<file path="config.mk">
export PLATFORM = asap7
export DESIGN_NAME = sram_march_bist
export DESIGN_NICKNAME = d
export VERILOG_FILES = /design/src/rtl/sram_bist_pkg.sv /design/src/rtl/sram_bist_cmp.sv /design/src/rtl/sram_march_bist.sv
export SDC_FILE = /design/constraint.sdc
export NUM_CORES = 1
export LEC_CHECK = 0
export BUFFER_PORTS_ARGS = -buffer_cell BUFx2_ASAP7_75t_R
export CORE_ASPECT_RATIO = 1.25
export CORE_MARGIN = 1
export CORE_UTILIZATION = 50
export CORNER = WC
export CTS_BUF_LIST = BUFx2_ASAP7_75t_R
export DETAILED_ROUTE_END_ITERATION = 10
export PLACE_DENSITY = 0.92
export SLEW_MARGIN = 20
export SYNTH_ARGS = -nofsm -noshare
export SYNTH_HDL_FRONTEND = slang
export SYNTH_SLANG_ARGS = --single-unit
</file>
<file path="constraint.sdc">
# times in ps, capacitances in fF
create_clock -name clk -period 1130 [get_ports clk]
set_clock_uncertainty 5 [all_clocks]
set_input_delay 226 -clock clk [delete_from_list [all_inputs] [get_ports clk]]
set_output_delay 226 -clock clk [all_outputs]
set_load 2 [all_outputs]
</file>
<file path="src/rtl/sram_bist_pkg.sv">
// sram_bist_pkg
// Shared definitions for the March C- SRAM BIST:
//   - FSM state encoding
//   - march op encoding and the per-element descriptor
//   - the six-element March C- table (direction, op count, ops, polarities)
//   - the checkerboard background pattern (sliced to the data width by users)
package sram_bist_pkg;

  typedef enum logic [1:0] {
    ST_IDLE  = 2'd0,
    ST_RUN   = 2'd1,
    ST_DRAIN = 2'd2,
    ST_DONE  = 2'd3
  } bist_state_e;

  typedef enum logic {
    OP_RD = 1'b0,
    OP_WR = 1'b1
  } march_op_e;

  // pol = 0 means background B, pol = 1 means ~B
  typedef struct packed {
    logic      down;
    logic      two_ops;
    march_op_e op0;
    logic      pol0;
    march_op_e op1;
    logic      pol1;
  } march_elem_t;

  localparam int unsigned NUM_ELEMS = 6;
  localparam logic [2:0]  LAST_ELEM = 3'd5;

  // M0 up(w0); M1 up(r0,w1); M2 up(r1,w0); M3 down(r0,w1); M4 down(r1,w0); M5 up(r0)
  localparam march_elem_t MARCH_TBL [NUM_ELEMS] = '{
    '{down: 1'b0, two_ops: 1'b0, op0: OP_WR, pol0: 1'b0, op1: OP_RD, pol1: 1'b0},
    '{down: 1'b0, two_ops: 1'b1, op0: OP_RD, pol0: 1'b0, op1: OP_WR, pol1: 1'b1},
    '{down: 1'b0, two_ops: 1'b1, op0: OP_RD, pol0: 1'b1, op1: OP_WR, pol1: 1'b0},
    '{down: 1'b1, two_ops: 1'b1, op0: OP_RD, pol0: 1'b0, op1: OP_WR, pol1: 1'b1},
    '{down: 1'b1, two_ops: 1'b1, op0: OP_RD, pol0: 1'b1, op1: OP_WR, pol1: 1'b0},
    '{down: 1'b0, two_ops: 1'b0, op0: OP_RD, pol0: 1'b0, op1: OP_RD, pol1: 1'b0}
  };

  // 0x55.. checkerboard; wide enough for any practical word, sliced by the user
  localparam logic [1023:0] CHECKER_PAT = {256{4'h5}};

endpackage

</file>
<file path="src/rtl/sram_bist_cmp.sv">
// sram_bist_cmp
// Read-data checker for the March BIST. A read issued this cycle has its
// expected word and address registered; the next cycle the SRAM data is
// compared and miscompares are logged.
// Ports:
//   clk, rst_n      clock, synchronous active-low reset
//   clr             clears the results (test start accepted)
//   flush           drops any read in flight and its pending compare (abort)
//   rd_vld          a read is being issued to the SRAM this cycle
//   rd_addr, rd_exp address and expected word of that read
//   dout            SRAM read data, valid the cycle after the read
//   fail            sticky miscompare flag
//   fail_count      saturating miscompare count
//   fail_addr       address of the first miscompare
module sram_bist_cmp
  import sram_bist_pkg::*;
#(
  parameter int ADDR_WIDTH = 4,
  parameter int DATA_WIDTH = 32,
  parameter int CNT_WIDTH  = 8
) (
  input  logic                  clk,
  input  logic                  rst_n,
  input  logic                  clr,
  input  logic                  flush,
  input  logic                  rd_vld,
  input  logic [ADDR_WIDTH-1:0] rd_addr,
  input  logic [DATA_WIDTH-1:0] rd_exp,
  input  logic [DATA_WIDTH-1:0] dout,
  output logic                  fail,
  output logic [CNT_WIDTH-1:0]  fail_count,
  output logic [ADDR_WIDTH-1:0] fail_addr
);

  logic                  cmp_vld_q, cmp_vld_d;
  logic [DATA_WIDTH-1:0] exp_q, exp_d;
  logic [ADDR_WIDTH-1:0] cmp_addr_q, cmp_addr_d;
  logic                  fail_q, fail_d;
  logic [CNT_WIDTH-1:0]  fail_count_q, fail_count_d;
  logic [ADDR_WIDTH-1:0] fail_addr_q, fail_addr_d;
  logic                  miscmp;

  function automatic logic [CNT_WIDTH-1:0] sat_inc(input logic [CNT_WIDTH-1:0] v);
    return (v == '1) ? v : v + CNT_WIDTH'(1);
  endfunction

  always_comb begin
    // stage: read issued -> capture expected word and address
    cmp_vld_d  = rd_vld && !flush;
    exp_d      = rd_exp;
    cmp_addr_d = rd_addr;

    // stage: read data returned -> compare and log
    miscmp       = cmp_vld_q && (dout != exp_q) && !flush;
    fail_d       = fail_q;
    fail_count_d = fail_count_q;
    fail_addr_d  = fail_addr_q;
    if (clr) begin
      fail_d       = 1'b0;
      fail_count_d = '0;
      fail_addr_d  = '0;
    end else if (miscmp) begin
      fail_d       = 1'b1;
      fail_count_d = sat_inc(fail_count_q);
      if (!fail_q) fail_addr_d = cmp_addr_q;
    end
  end

  always_ff @(posedge clk) begin
    exp_q      <= exp_d;
    cmp_addr_q <= cmp_addr_d;
    if (!rst_n) begin
      cmp_vld_q    <= 1'b0;
      fail_q       <= 1'b0;
      fail_count_q <= '0;
      fail_addr_q  <= '0;
    end else begin
      cmp_vld_q    <= cmp_vld_d;
      fail_q       <= fail_d;
      fail_count_q <= fail_count_d;
      fail_addr_q  <= fail_addr_d;
    end
  end

  assign fail       = fail_q;
  assign fail_count = fail_count_q;
  assign fail_addr  = fail_addr_q;

endmodule

</file>
<file path="src/rtl/sram_march_bist.sv">
// sram_march_bist
// March C- built-in self test for a single-port SRAM with 1-cycle read latency.
// Sequence: M0 up(w0); M1 up(r0,w1); M2 up(r1,w0); M3 down(r0,w1);
//           M4 down(r1,w0); M5 up(r0), one SRAM op per RUN cycle.
// Ports:
//   clk, rst_n            clock, synchronous active-low reset
//   start, abort, bg_sel  test request, test abort, background select (0: 0/1, 1: 55/AA)
//   busy, done            RUN/DRAIN indicator, one-cycle completion pulse
//   fail, fail_count,     sticky fail, saturating miscompare count,
//   fail_addr             first failing address
//   csb, web, wmask,      SRAM control (active-low), byte mask,
//   addr, din, dout       address, write data, read data
module sram_march_bist
  import sram_bist_pkg::*;
#(
  parameter int ADDR_WIDTH  = 4,
  parameter int DATA_WIDTH  = 32,
  parameter int WMASK_WIDTH = 4,
  parameter int CNT_WIDTH   = 8
) (
  input  logic                   clk,
  input  logic                   rst_n,
  input  logic                   start,
  input  logic                   abort,
  input  logic                   bg_sel,
  output logic                   busy,
  output logic                   done,
  output logic                   fail,
  output logic [CNT_WIDTH-1:0]   fail_count,
  output logic [ADDR_WIDTH-1:0]  fail_addr,
  output logic                   csb,
  output logic                   web,
  output logic [WMASK_WIDTH-1:0] wmask,
  output logic [ADDR_WIDTH-1:0]  addr,
  output logic [DATA_WIDTH-1:0]  din,
  input  logic [DATA_WIDTH-1:0]  dout
);

  localparam logic [ADDR_WIDTH-1:0] ADDR_MAX = '1;

  bist_state_e           state_q, state_d;
  logic [2:0]            elem_q, elem_d;
  logic                  opi_q, opi_d;
  logic                  bg_q, bg_d;
  logic                  busy_q, busy_d;
  logic                  done_q, done_d;
  logic                  csb_q, csb_d;
  logic                  web_q, web_d;
  logic [ADDR_WIDTH-1:0] addr_q, addr_d;
  logic [DATA_WIDTH-1:0] din_q, din_d;
  logic [DATA_WIDTH-1:0] rd_exp_q, rd_exp_d;

  logic                  last_addr, last_op, seq_end;
  logic [2:0]            nx_elem;
  logic                  nx_opi;
  logic [ADDR_WIDTH-1:0] nx_addr;
  logic                  issue;
  logic [2:0]            op_elem;
  logic                  op_opi;
  logic [ADDR_WIDTH-1:0] op_addr;
  logic                  op_wr, op_pol;
  logic [DATA_WIDTH-1:0] bg_word, op_word;

  // Position of the op following the one currently on the SRAM pins.
  always_comb begin
    last_addr = MARCH_TBL[elem_q].down ? (addr_q == '0) : (addr_q == ADDR_MAX);
    last_op   = !MARCH_TBL[elem_q].two_ops || opi_q;
    seq_end   = (elem_q == LAST_ELEM) && last_addr && last_op;
    nx_elem   = elem_q;
    nx_opi    = 1'b0;
    nx_addr   = addr_q;
    if (!last_op) begin
      nx_opi = 1'b1;
    end else if (last_addr) begin
      if (elem_q != LAST_ELEM) begin
        nx_elem = elem_q + 3'd1;
        nx_addr = MARCH_TBL[nx_elem].down ? ADDR_MAX : '0;
      end
    end else if (MARCH_TBL[elem_q].down) begin
      nx_addr = addr_q - ADDR_WIDTH'(1);
    end else begin
      nx_addr = addr_q + ADDR_WIDTH'(1);
    end
  end

  // FSM next state plus the SRAM command registered for the next cycle.
  always_comb begin
    state_d = state_q;
    bg_d    = bg_q;
    issue   = 1'b0;
    op_elem = elem_q;
    op_opi  = opi_q;
    op_addr = '0;
    case (state_q)
      ST_IDLE: begin
        if (start) begin
          state_d = ST_RUN;
          bg_d    = bg_sel;
          issue   = 1'b1;
          op_elem = '0;
          op_opi  = 1'b0;
        end
      end
      ST_RUN: begin
        if (abort) begin
          state_d = ST_IDLE;
        end else if (seq_end) begin
          state_d = ST_DRAIN;
        end else begin
          issue   = 1'b1;
          op_elem = nx_elem;
          op_opi  = nx_opi;
          op_addr = nx_addr;
        end
      end
      ST_DRAIN: state_d = abort ? ST_IDLE : ST_DONE;
      default:  state_d = ST_IDLE;
    endcase

    op_wr   = (op_opi ? MARCH_TBL[op_elem].op1 : MARCH_TBL[op_elem].op0) == OP_WR;
    op_pol  = op_opi ? MARCH_TBL[op_elem].pol1 : MARCH_TBL[op_elem].pol0;
    // bg_d so the very first op already uses the background latched with start
    bg_word = bg_d ? CHECKER_PAT[DATA_WIDTH-1:0] : '0;
    op_word = op_pol ? ~bg_word : bg_word;

    elem_d   = op_elem;
    opi_d    = op_opi;
    csb_d    = !issue;
    web_d    = !(issue && op_wr);
    addr_d   = issue ? op_addr : '0;
    din_d    = (issue && op_wr) ? op_word : '0;
    rd_exp_d = op_word;
    busy_d   = (state_d == ST_RUN) || (state_d == ST_DRAIN);
    done_d   = (state_d == ST_DONE);
  end

  always_ff @(posedge clk) begin
    rd_exp_q <= rd_exp_d;
    if (!rst_n) begin
      state_q <= ST_IDLE;
      elem_q  <= '0;
      opi_q   <= 1'b0;
      bg_q    <= 1'b0;
      busy_q  <= 1'b0;
      done_q  <= 1'b0;
      csb_q   <= 1'b1;
      web_q   <= 1'b1;
      addr_q  <= '0;
      din_q   <= '0;
    end else begin
      state_q <= state_d;
      elem_q  <= elem_d;
      opi_q   <= opi_d;
      bg_q    <= bg_d;
      busy_q  <= busy_d;
      done_q  <= done_d;
      csb_q   <= csb_d;
      web_q   <= web_d;
      addr_q  <= addr_d;
      din_q   <= din_d;
    end
  end

  // abort is only honoured while a test is in flight
  sram_bist_cmp #(
    .ADDR_WIDTH (ADDR_WIDTH),
    .DATA_WIDTH (DATA_WIDTH),
    .CNT_WIDTH  (CNT_WIDTH)
  ) u_cmp (
    .clk        (clk),
    .rst_n      (rst_n),
    .clr        ((state_q == ST_IDLE) && start),
    .flush      (abort && ((state_q == ST_RUN) || (state_q == ST_DRAIN))),
    .rd_vld     (!csb_q && web_q),
    .rd_addr    (addr_q),
    .rd_exp     (rd_exp_q),
    .dout       (dout),
    .fail       (fail),
    .fail_count (fail_count),
    .fail_addr  (fail_addr)
  );

  assign busy  = busy_q;
  assign done  = done_q;
  assign csb   = csb_q;
  assign web   = web_q;
  assign wmask = '1;
  assign addr  = addr_q;
  assign din   = din_q;

endmodule
</file>
Word level (Yosys, flattened, before mapping):

Memory sizes are Yosys's and may differ from the RTL's.
Cells that the tools add are included.

* logic and storage cells: 110
* memories kept: 3
* ROM bits: 144
* bits in latches: 0
* register bits after elaboration: 129
* memory bits (writable): 0
* output and inout port bits: 57

Memories
* (name not given): words 8, width 6, rd ports 1, clocked after memory_dff 0, write ports 0, line sram_march_bist.sv:121 `op_pol = op_opi ? MARCH_TBL[op_elem].pol1 : MARCH_TBL[op_elem].pol0;`
* (name not given): words 8, width 6, rd ports 1, clocked after memory_dff 0, write ports 0, line sram_march_bist.sv:79 `end else if (MARCH_TBL[elem_q].down) begin`
* (name not given): words 8, width 6, rd ports 1, clocked after memory_dff 0, write ports 0, line sram_march_bist.sv:77 `nx_addr = MARCH_TBL[nx_elem].down ? ADDR_MAX : '0;`

* magnitude comparators: 3
* shift operators: 0
* reductions and logical operators: 25
* multiply operators: 0
* bitwise operators: 9
* eq/ne operators: 11
* divide/modulo/power cells: 0
* multiplexer cells: 38
* add/subtract/negate cells: 4

Operators with widths (count)
* 32-bit two-way mux: 1
* 32-bit != test: 1
* 31-bit inverter with 32-bit output: 1
* 31-bit two-way mux: 1
* 4-bit two-way mux: 6
* 6-bit two-way mux: 4
* 3-bit two-way mux: 6
* 4-bit >= comparator (second input constant): 3
* 1-bit two-way mux: 12
* 3-bit inverter with 4-bit output: 3
* 1-bit logical AND: 9
* 8-bit by 1-bit adder with 8-bit output (second input constant): 1
* 8-bit == test (second input constant): 1
* 2-bit two-way mux: 4
* 2-bit AND reduction: 4
* 2-bit == test (second input constant): 3
* 2-bit one-hot mux with 3 select lines: 1
* 3-bit one-hot mux with 2 select lines: 1
* 1-bit zero test: 5
* 1-bit inverter: 5
* 5-bit OR reduction: 1
* 4-bit by 1-bit adder with 4-bit output (second input constant): 1
* 2-bit by 1-bit == test with 1-bit output (second input constant): 2
* 4-bit == test (second input constant): 1
* other kinds (10): 13

Logic depth before layout (Yosys ltp):

Gate-level depths: netlist of run 1.

* word-level depth: 17
* depth in mapped cells: 10
* gate-level depth less buffers: 8

Hierarchy:

Synthesis of run 1 repeated with hierarchy kept, for this count alone.

* cell total of the unflattened synthesis: 349
* area total of the unflattened synthesis: 48.304 µm²

By module, submodules not included
* sram_bist_cmp: seq. area each 14.580 µm², times used 1, area each 28.314 µm², cells an instance 170
* sram_march_bist: seq. area each 5.540 µm², times used 1, area each 19.989 µm², cells an instance 179

Worst setup path after synthesis of run 1:

No wires, ideal clock.

* kind: input to register
* start: input dout[18]
* end: register u_cmp.fail_addr_q[0], in the netlist u_cmp.fail_addr[0]
* data required time: 1097.4 ps
* stages on the path: 8
* setup slack: 532.2 ps
* path buffers: 1
* data arrival time: 565.3 ps
* cells stage by stage: AND4x1 -> AND5x1 -> AO21x1 -> AND4x1 -> NOR3x1 -> NAND2x1 -> OA211x2 -> BUFx2

* longest elaborated chain between the ends: 4

Ends and longest elaborated chain
* from (decl): line sram_march_bist.sv:36 `input logic [DATA_WIDTH-1:0] dout`
* 32-bit != test: line sram_bist_cmp.sv:54 `miscmp = cmp_vld_q && (dout != exp_q) && !flush;`
* 1-bit logical AND (2 in series): line sram_bist_cmp.sv:54
* 2-bit AND reduction (no line)
* to (signal assigned): line sram_bist_cmp.sv:81 `fail_addr_q <= fail_addr_d;`
* to (decl): line sram_bist_cmp.sv:40 `logic [ADDR_WIDTH-1:0] fail_addr_q, fail_addr_d;`

No other way between the ends.
A chain may end at the register's enable or synchronous reset.

Worst setup path in the final report of run 1:

* start: input abort
* end: register din_q[30], in the netlist din[30]

* longest elaborated chain between the ends: 9
* elaborated cells between the ends (all ways): 15
* classes of those cells: mux: 11; bitwise: 1; reduce/logical: 2; memory: 1

Ends and longest elaborated chain
* from (decl): line sram_march_bist.sv:24 `input logic abort,`
* 3-bit two-way mux: line sram_march_bist.sv:105 `if (abort) begin`
* 3-bit one-hot mux with 2 select lines: line sram_march_bist.sv:94 `case (state_q)`
* 3-bit inverter with 4-bit output (implied by the code): line sram_march_bist.sv:120, sram_march_bist.sv:121
* memory read 8 x 6 bit
* 4-bit two-way mux (implied by the code) (2 in series): line sram_march_bist.sv:121
* 1-bit two-way mux: line sram_march_bist.sv:120 `op_wr = (op_opi ? MARCH_TBL[op_elem].op1 : MARCH_TBL[op_elem].op0) == OP_WR;`
* 1-bit logical AND: line sram_march_bist.sv:131 `din_d = (issue && op_wr) ? op_word : '0;`
* 2-bit AND reduction (no line)
* to (signal assigned): line sram_march_bist.sv:160 `din_q <= din_d;`
* to (decl): line sram_march_bist.sv:50 `logic [DATA_WIDTH-1:0] din_q, din_d;`

Several ways; a longest one is shown, not always the timed one. The select of a mux whose other input is x is not followed.

==> results of run 1 <==
[per-stage QoR]
| step | instance area (sq um) | total power [uW] | setup WS [ps] |
|---|---|---|---|
| finish | 38.8 | 57.7 | 576 |
| global route | 38.8 | 59.4 | 568 |
| CTS | 38.8 | 58.0 | 580 |
| detailed placement | 38.2 | 43.6 | 491 |
| global placement | 38.2 | 43.4 | 499 |
| floorplan | 33.6 | 40.9 | 532 |
[routing by layer]
metal	share of wire	track usage
M7	0	0
M6	0	0
M5	0.099	0.0507
M4	0.088	0.0228
M3	0.50	0.157
M2	0.31	0.125
[layout make-up]
type | count | area, sq um
tap | 66 | 1.92
clock inverter | 3 | 0.233
timing repair buffer | 89 | 6.49
multi-input combinational | 151 | 16.2
clock buffer | 5 | 0.365
fill | 343 | 26.2
tie | 4 | 0.175
inverter | 46 | 2.03
sequential | 39 | 11.4
[worst min path at each step]
stage	start	to	slack, ps	depth (start not counted)
final	rd_exp_q[29]	u_cmp.exp_q[29]	55	1
after global placement	rd_exp_q[29]	u_cmp.exp_q[29]	58	1
after detailed placement	rd_exp_q[30]	u_cmp.exp_q[30]	60	1
after floorplan	rd_exp_q[29]	u_cmp.exp_q[29]	58	1
after global routing	rd_exp_q[29]	u_cmp.exp_q[29]	55	1
after CTS	rd_exp_q[30]	u_cmp.exp_q[30]	57	1
[power by group]
| part | total (uW) | switching (uW) | internal, uW |
|---|---|---|---|
| combinational | 8.73 | 4.39 | 3.92 |
| clock | 15.5 | 11.0 | 4.50 |
| sequential | 33.4 | 0.384 | 32.9 |
[synthesized netlist by cell type, types with 2 or more instances]
cell type	number	area, sq um
INVx1	45	1.97
BUFx2	44	3.21
DFFHQNx1	39	11.4
AND3x1	12	1.05
AND4x1	12	1.22
NAND2x1	12	1.05
OR3x1	12	1.05
AO21x1	11	0.962
OA211x2	11	1.28
OA21x2	11	1.12
AND2x2	10	0.875
NOR3x1	10	1.60
OR4x1	9	0.919
NOR2x1	7	0.612
OAI21x1	7	0.816
OR2x2	6	0.525
AOI211x1	5	0.875
AOI21x1	4	0.467
BUFx3	4	0.350
XNOR2x2	3	0.481
AND5x1	2	0.233
OR5x1	2	0.233
XOR2x2	2	0.321
[worst reg2reg max path: stages (launching register included)]
cell and delay, ps:
DFFHQNx1 117, INVx1 54, OR4x1 65, AOI211x1 65
OR4x1 70, AOI211x1 41, OR2x2 50, AND2x4 27
[flip-flops by register name (all words and copies together) (netlist names)]
signal / cells
u_cmp.fail: 1
elem_q: 3
rd_exp_q: 2
bg_q: 1
web: 1
u_cmp.cmp_addr_q: 4
opi_q: 1
state_q: 2
busy: 1
u_cmp.fail_count: 8
u_cmp.fail_addr: 4
u_cmp.exp_q: 2
din: 2
csb: 1
u_cmp.cmp_vld_q: 1
addr: 4
done: 1
[cell families after synthesis]
| group | count (synthesis) |
|---|---|
| other | 1 |
| flip-flops | 39 |
| adder cells (fa/ha/maj) | 1 |
| AO/OA/AOI/OAI | 49 |
| XOR/XNOR | 5 |
| buffers and inverters | 96 |
| AND/OR/NAND/NOR | 96 |
==> reports/qor.yml, run 1 <==
outcome:
  status: "finished, final reports clean"
placement:
  gp_congestion: 0.528
  hpwl_microns: 529
  numPortBuffers: 89
  placed_cells: 395
sta:
  final-setup-viol-count: 0
  layout_min_cycle_time_ps: 554
  finalSetupTns_ps: 0
  tightest_slew_ps: 144
  max_freq_mhz: 1800
  hold_violations: 0
  drv_slew: 0
  relSlewSlack: 0.549
  fin_crit_sh: 0.491
  grt_setup_unrepaired: "no"
  hold_ws_ps: 54.7
worst_setup_path:
  worstPathArrival_ps: 609
  path_max_fanout: 9
  setup.worst_path.class: "primary input to flop"
  required_ps: 1184
  cp-start-kind: "primary input"
  end_kind: "flop"
  cp_slowest_cell: "AND3x1"
  critical_path_buf_inv_count: 2
  startpoint: "abort"
  cp_cell_sequence: "BUFx2, INVx1, AND3x1, AOI211x1, OR4x1, AOI211x1, OA21x2, OA21x2"
  worst-path-stages: 8
  r2r_setup_slack_ps: 616
  crit_end: "din[30]"
  timing.rr.end: "din[29]"
  cpPeakStageDelay_ps: 80
  reg2reg_depth: 7
  path_delay_family: "compound AO/OA/AOI/OAI gates"
  timing.rr.start: "elem_q[1]"
detailed_routing:
  viasPerCell: 6.04
  drc: 0
  wl_m2_microns: 193
  route.vias.total: 2434
  wire_per_inst_microns: 1.53
  routed_wl_microns: 616
  dr_wl_m3_microns: 305
  drt-pass1-iter-count: 4
  drt-initial-drc-count: 46
  ant_nets: 0
  route.m4.wl_microns: 54
clocking:
  post_cts_resized: 0
  ctsHoldBuffers: 0
  cts.sinks: 39
  numCtsBuffers: 5
  clock_path_buffers: 2
  h-tree-depth: 2
  postCtsSetupRepairBufs: 0
  tritoncts: "built"
  insertion_delay_ps: 81
  clk_pin_slew_ps: 55
  cts_root_buf: "BUFx2"
global_route:
  grt_pass1_vias: 2494
  grt_max_degree: 17
  grt_pass1_wl_microns: 997
  grt_use_total: 0.0727
  grt_overflow_total: 0
power_and_ir_drop:
  ir_worst_vdd_uv: 475
  powerDensity_nw_per_um2: 1490
  p_leak_uw: 0.534
floorplanning:
  row_count: 33
  chipHeight_microns: 11.1
  coreArea_sq_um: 65.0
  ios: 94
  start_util: 0.515
  die_x_microns: 9.32
  die_area_sq_um: 104
synth:
  synth_comb_area_leader: "simple AND/OR/NAND/NOR gates"
  ys_ff_latch: 39
  synthCells: 287
  synth-simple-area-share: 0.289
  synthArstFlopShare: 0
  synth_compound_area_frac: 0.165
  synth.distinct_cells: 30
  ys_seq_area_frac: 0.340
  syn_avg_cell_area_sq_um: 0.117
  synthXorXnorAreaFrac: 0.0240
  synthFlopType: "DFFHQNx1"
  synth_area_sq_um: 33.5
  synth_warnings: 1
  synthAdderAreaFrac: 0.00610
min_path:
  hp-class: "flop to flop"
finish:
  diodes: 0
  final_common_cell: "BUFx2"
  final_util: 0.597
  layout-drive-gt1-share: 0.421
  mostFrequentLayoutCells: "94 x BUFx2, 45 x INVx1, 39 x DFFHQNx1"
  syn_to_final_growth_pct: 15.9
  layout.nets: 374
  finalNonFillerCells: 403
flow_run:
  max_cap_violations: 0
Power figures use the tool's default switching activity.
==> inputs of run 2 (changes only) <==
--- a/config.mk
+++ b/config.mk
@@ -8,11 +8,11 @@
 export BUFFER_PORTS_ARGS = -buffer_cell BUFx2_ASAP7_75t_R
 export CORE_ASPECT_RATIO = 1.25
 export CORE_MARGIN = 1
-export CORE_UTILIZATION = 50
+export CORE_UTILIZATION = 47
 export CORNER = WC
 export CTS_BUF_LIST = BUFx2_ASAP7_75t_R
 export DETAILED_ROUTE_END_ITERATION = 10
-export PLACE_DENSITY = 0.92
+export PLACE_DENSITY = 0.91
 export SLEW_MARGIN = 20
 export SYNTH_ARGS = -nofsm -noshare
 export SYNTH_HDL_FRONTEND = slang
==> constraint.sdc (replaced) <==
# times in ps, capacitances in fF
create_clock -name clk -period 471 [get_ports clk]
set_clock_uncertainty 5 [all_clocks]
set_input_delay 94.2 -clock clk [delete_from_list [all_inputs] [get_ports clk]]
set_output_delay 94.2 -clock clk [all_outputs]
set_load 2 [all_outputs]
==> reports/qor.yml, run 2 (synthesis results as in run 1) <==
finish:
  final_common_cell: "BUFx2"
  largest_register_ff_count: 8
  layout.nets: 403
  mostFrequentLayoutCells: "118 x BUFx2, 45 x INVx1, 39 x DFFHQNx1"
  diodes: 0
  syn_to_final_growth_pct: 23.1
  layout-drive-gt1-share: 0.470
  finalNonFillerCells: 434
worst_setup_path:
  path_max_fanout: 4
  cp-start-kind: "flop"
  worstPathArrival_ps: 523
  critical_path_buf_inv_count: 2
  end_kind: "flop"
  path_delay_family: "XOR/XNOR gates"
  cp_cell_sequence: "BUFx6f, INVx4, OR3x1, NAND2x1, FAx1, XOR2x2, XNOR2x2, OAI21x1, OA211x2"
  required_ps: 530
  cp_slowest_cell: "DFFHQNx1"
  cpPeakStageDelay_ps: 97
  setup.worst_path.class: "flop to flop"
floorplanning:
  row_count: 34
  start_util: 0.486
  die_area_sq_um: 109
  die_x_microns: 9.55
  coreArea_sq_um: 68.9
  chipHeight_microns: 11.4
  ios: 94
sta:
  layout_min_cycle_time_ps: 464
  tightest_slew_ps: 140
  drv_slew: 0
  max_freq_mhz: 2150
  fin_crit_sh: 0.986
  grt_setup_unrepaired: "yes"
  final-setup-viol-count: 0
  relSlewSlack: 0.562
  finalSetupTns_ps: 0
  hold_violations: 0
global_route:
  grt_overflow_total: 0
  grt_pass1_wl_microns: 1040
  grt_use_total: 0.0728
  grt_max_degree: 17
  grt_pass1_vias: 2541
detailed_routing:
  ant_nets: 0
  drc: 0
  viasPerCell: 5.88
  routed_wl_microns: 658
  drt-initial-drc-count: 26
  wire_per_inst_microns: 1.52
  drt-pass1-iter-count: 3
  route.vias.total: 2553
placement:
  gp_congestion: 0.550
  numPortBuffers: 89
  placed_cells: 420
  hpwl_microns: 561
flow_run:
  max_cap_violations: 0
outcome:
  status: "finished, final reports clean"
power_and_ir_drop:
  powerDensity_nw_per_um2: 3370
  p_leak_uw: 0.593
  ir_worst_vdd_uv: 1440
clocking:
  clk_pin_slew_ps: 59
  cts_root_buf: "BUFx2"
  clock_path_buffers: 2
  insertion_delay_ps: 83
  tritoncts: "built"
  h-tree-depth: 2
  numCtsBuffers: 5
  cts.sinks: 39
min_path:
  hp-class: "primary input to flop"
==> run 2: changes by cell type in the layout (fill, tap and decap cells not counted) <==
| cell | previous run | this run |
|---|---|---|
| BUFx3 | 0 | 3 |
| INVx4 | 2 | 3 |
| BUFx6f | 0 | 2 |
| INVx2 | 2 | 1 |
| AND3x1 | 12 | 11 |
| AND3x2 | 0 | 1 |
| BUFx2 | 94 | 118 |
==> run 2: routing by layer <==
layer  vias to the layer above  routed length [microns]  global-route usage
M2                        1259                      201               0.120
M1                        1067                        -                   -
M7                           -                        0                   0
M6                           0                        0                   0
M4                          68                       65              0.0260
M5                           0                       56              0.0450
M3                         159                      334               0.161
==> run 2: worst paths after layout <==
kind,from,endpoint,slack [ps],depth (start not counted)
max,elem_q[2],addr[2],7,9
min,abort,done,48,3
max reg2reg,elem_q[2],addr[2],7,9
min reg2reg,rd_exp_q[29],u_cmp.exp_q[29],52,1
==> run 2: repair_timing <==
| item | CTS | global route |
|---|---|---|
| hold buffers | 0 | 0 |
| setup endpoints to repair | 1 | 6 |
| gates cloned | 0 | 0 |
| gates resized for setup | 0 | 4 |
| pin swaps | 0 | 8 |
| setup buffers | 1 | 5 |
==> run 2: stage by stage <==
stage	power (uW)	area, sq um	util	worst slack [ps]	hold slack, ps
5_1_grt	142	41.2	0.598	-7.44	44.9
6_report	139	41.2	0.598	6.62	48.1
4_1_cts	139	40.7	0.591	0.405	49.0
3_3_place_gp	104	40.0	0.581	-15.3	58.0
3_5_place_dp	105	40.0	0.581	-19.7	59.8
2_1_floorplan	97.5	33.6	-	-7.47	57.6
==> run 2: final cells by class <==
class	instances	area, sq um
Tie cell	4	0.175
Sequential cell	39	11.4
Clock inverter	3	0.233
Timing Repair Buffer	118	8.79
Fill cell	387	27.7
Tap cell	68	1.98
Clock buffer	5	0.365
Multi-Input combinational cell	151	16.2
Inverter	46	2.06
==> run 2: power by group <==
group	switching, uW	internal (uW)
logic	10.9	10.0
registers	0.764	79.0
clock network	26.5	10.8
total	38.2	99.9
==> run 2: tightest hold or removal path: cells and delay by family <==
kind	cells	cell delay, ps
buffers and inverters	2	38
and+or+nand+nor	1	31
==> inputs of run 3 (changes only) <==
--- a/config.mk
+++ b/config.mk
@@ -12,6 +12,7 @@
 export CORNER = WC
 export CTS_BUF_LIST = BUFx2_ASAP7_75t_R
 export DETAILED_ROUTE_END_ITERATION = 10
+export GPL_TIMING_DRIVEN = 0
 export PLACE_DENSITY = 0.91
 export SLEW_MARGIN = 20
 export SYNTH_ARGS = -nofsm -noshare
==> reports/qor.yml, run 3 (synthesis results as in run 1) <==
detailed_routing:
  drt-initial-drc-count: 49
  routed_wl_microns: 703
  dr_wl_m3_microns: 371
  route.m4.wl_microns: 76
  wl_m2_microns: 207
  route.vias.total: 2747
  drc: 0
  viasPerCell: 5.68
  drt-pass1-iter-count: 3
  ant_nets: 0
  wire_per_inst_microns: 1.45
sta:
  relSlewSlack: 0.565
  layout_min_cycle_time_ps: 479
  grt_setup_unrepaired: "yes"
  max_freq_mhz: 2090
  drv_slew: 0
  final-setup-viol-count: 3
  hold_violations: 0
  tightest_slew_ps: 139
  fin_crit_sh: 1.02
  hold_ws_ps: 44.9
  timing.final.ws_setup_ps: -8.31
power_and_ir_drop:
  powerDensity_nw_per_um2: 3080
  p_leak_uw: 0.714
  ir_worst_vdd_uv: 1640
  p_total_uw: 140
clocking:
  clock_path_buffers: 2
  ctsHoldBuffers: 0
  h-tree-depth: 2
  insertion_delay_ps: 79
  clk_pin_slew_ps: 52
  numCtsBuffers: 5
  cts_root_buf: "BUFx2"
  cts.sinks: 39
  tritoncts: "built"
global_route:
  grt_use_total: 0.0753
  grt_pass1_wl_microns: 1100
  grt_overflow_total: 0
  grt_pass1_vias: 2742
  grt_max_degree: 17
worst_setup_path:
  cp-start-kind: "flop"
  cp_slowest_cell: "DFFHQNx1"
  path_delay_family: "compound AO/OA/AOI/OAI gates"
  critical_path_buf_inv_count: 1
  worstPathArrival_ps: 534
  cp_cell_sequence: "OR4x1, OR4x1, BUFx2, AOI21x1, OA211x2, AO21x1, OA21x2, OA21x2"
  cpPeakStageDelay_ps: 93
  timing.rr.end: "din[30]"
  timing.rr.start: "addr[3]"
  setup.worst_path.class: "flop to flop"
  required_ps: 526
  reg2reg_depth: 8
  r2r_setup_slack_ps: -8
  end_kind: "flop"
  path_max_fanout: 3
floorplanning:
  start_util: 0.486
  ios: 94
  die_x_microns: 9.55
  coreArea_sq_um: 68.9
  die_area_sq_um: 109
  chipHeight_microns: 11.4
  row_count: 34
finish:
  largest_register_ff_count: 8
  syn_to_final_growth_pct: 35.5
  layout-drive-gt1-share: 0.548
  diodes: 0
  final_common_cell: "BUFx2"
  mostFrequentLayoutCells: "163 x BUFx2, 44 x INVx1, 39 x DFFHQNx1"
  layout.nets: 453
  finalNonFillerCells: 484
  fin_area_sq_um: 45.4
placement:
  numPortBuffers: 89
  post-place-ws_ps: -50.3
  placed_area_sq_um: 42.1
  gp_congestion: 0.541
  placed_cells: 447
  hpwl_microns: 533
outcome:
  failed_checks: "setup timing"
  status: "finished with violations"
min_path:
  hold_end: "elem_q[0]"
  hold_path_depth: 3
  hp-class: "primary input to flop"
  min_from: "rst_n"
flow_run:
  max_cap_violations: 0
-- run 3: worst max path at each step --
stage,start,end,slack [ps],cells past startpoint
3_3_place_gp,dout[6],u_cmp.fail_addr[1],-46,9
3_5_place_dp,dout[6],u_cmp.fail_addr[2],-50,9
6_report,addr[3],din[30],-8,8
2_1_floorplan,elem_q[2],addr[2],-7,10
4_1_cts,elem_q[2],din[30],1,10
5_1_grt,addr[3],din[30],-23,8
-- run 3: layout make-up --
class / count / area (sq um)
inverters: 46 / 2.08
clock buffers: 6 / 0.437
multi-input cells: 151 / 16.6
fillers: 338 / 23.5
clock inverters: 2 / 0.117
repair buffers: 121 / 9.04
plain buffers: 47 / 3.60
well taps: 68 / 1.98
tie cells: 4 / 0.175
flip-flops and latches: 39 / 11.4
-- run 3: power by group --
part	total, uW	switching, uW	internal (uW)
Combinational	24.5	11.6	12.3
Sequential	79.9	0.798	79.0
Clock	35.1	24.1	11.0
-- run 3: metal layers --
layer,vias up,part of all wire,GRT usage
M5,0,0.068,0.0348
M1,1166,-,-
M7,-,0,0
M6,0,0,0
M4,68,0.11,0.0272
M3,183,0.53,0.166
M2,1330,0.29,0.136
-- run 3: per-stage QoR --
| step | setup TNS [ps] | util |
|---|---|---|
| 6_report | -18.0 | 0.658 |
| 5_1_grt | -75.6 | 0.658 |
| 4_1_cts | 0 | 0.642 |
| 3_5_place_dp | -366 | 0.611 |
| 3_3_place_gp | -327 | 0.611 |
| 2_1_floorplan | -11.7 | - |
-- run 3: repair_timing --
| item | CTS | global route |
|---|---|---|
| setup endpoints to repair | 11 | 6 |
| pin swaps | 14 | 15 |
| setup buffers | 16 | 16 |
| gates resized for setup | 9 | 8 |
| cloned | 0 | 0 |
-- run 3: worst register-to-register path, stage by stage, from the launching register on --
cell and delay, ps:
DFFHQNx1 93, OR4x1 70, OR4x1 80, BUFx2 41, AOI21x1 18, OA211x2 42, AO21x1 38, OA21x2 42
OA21x2 31
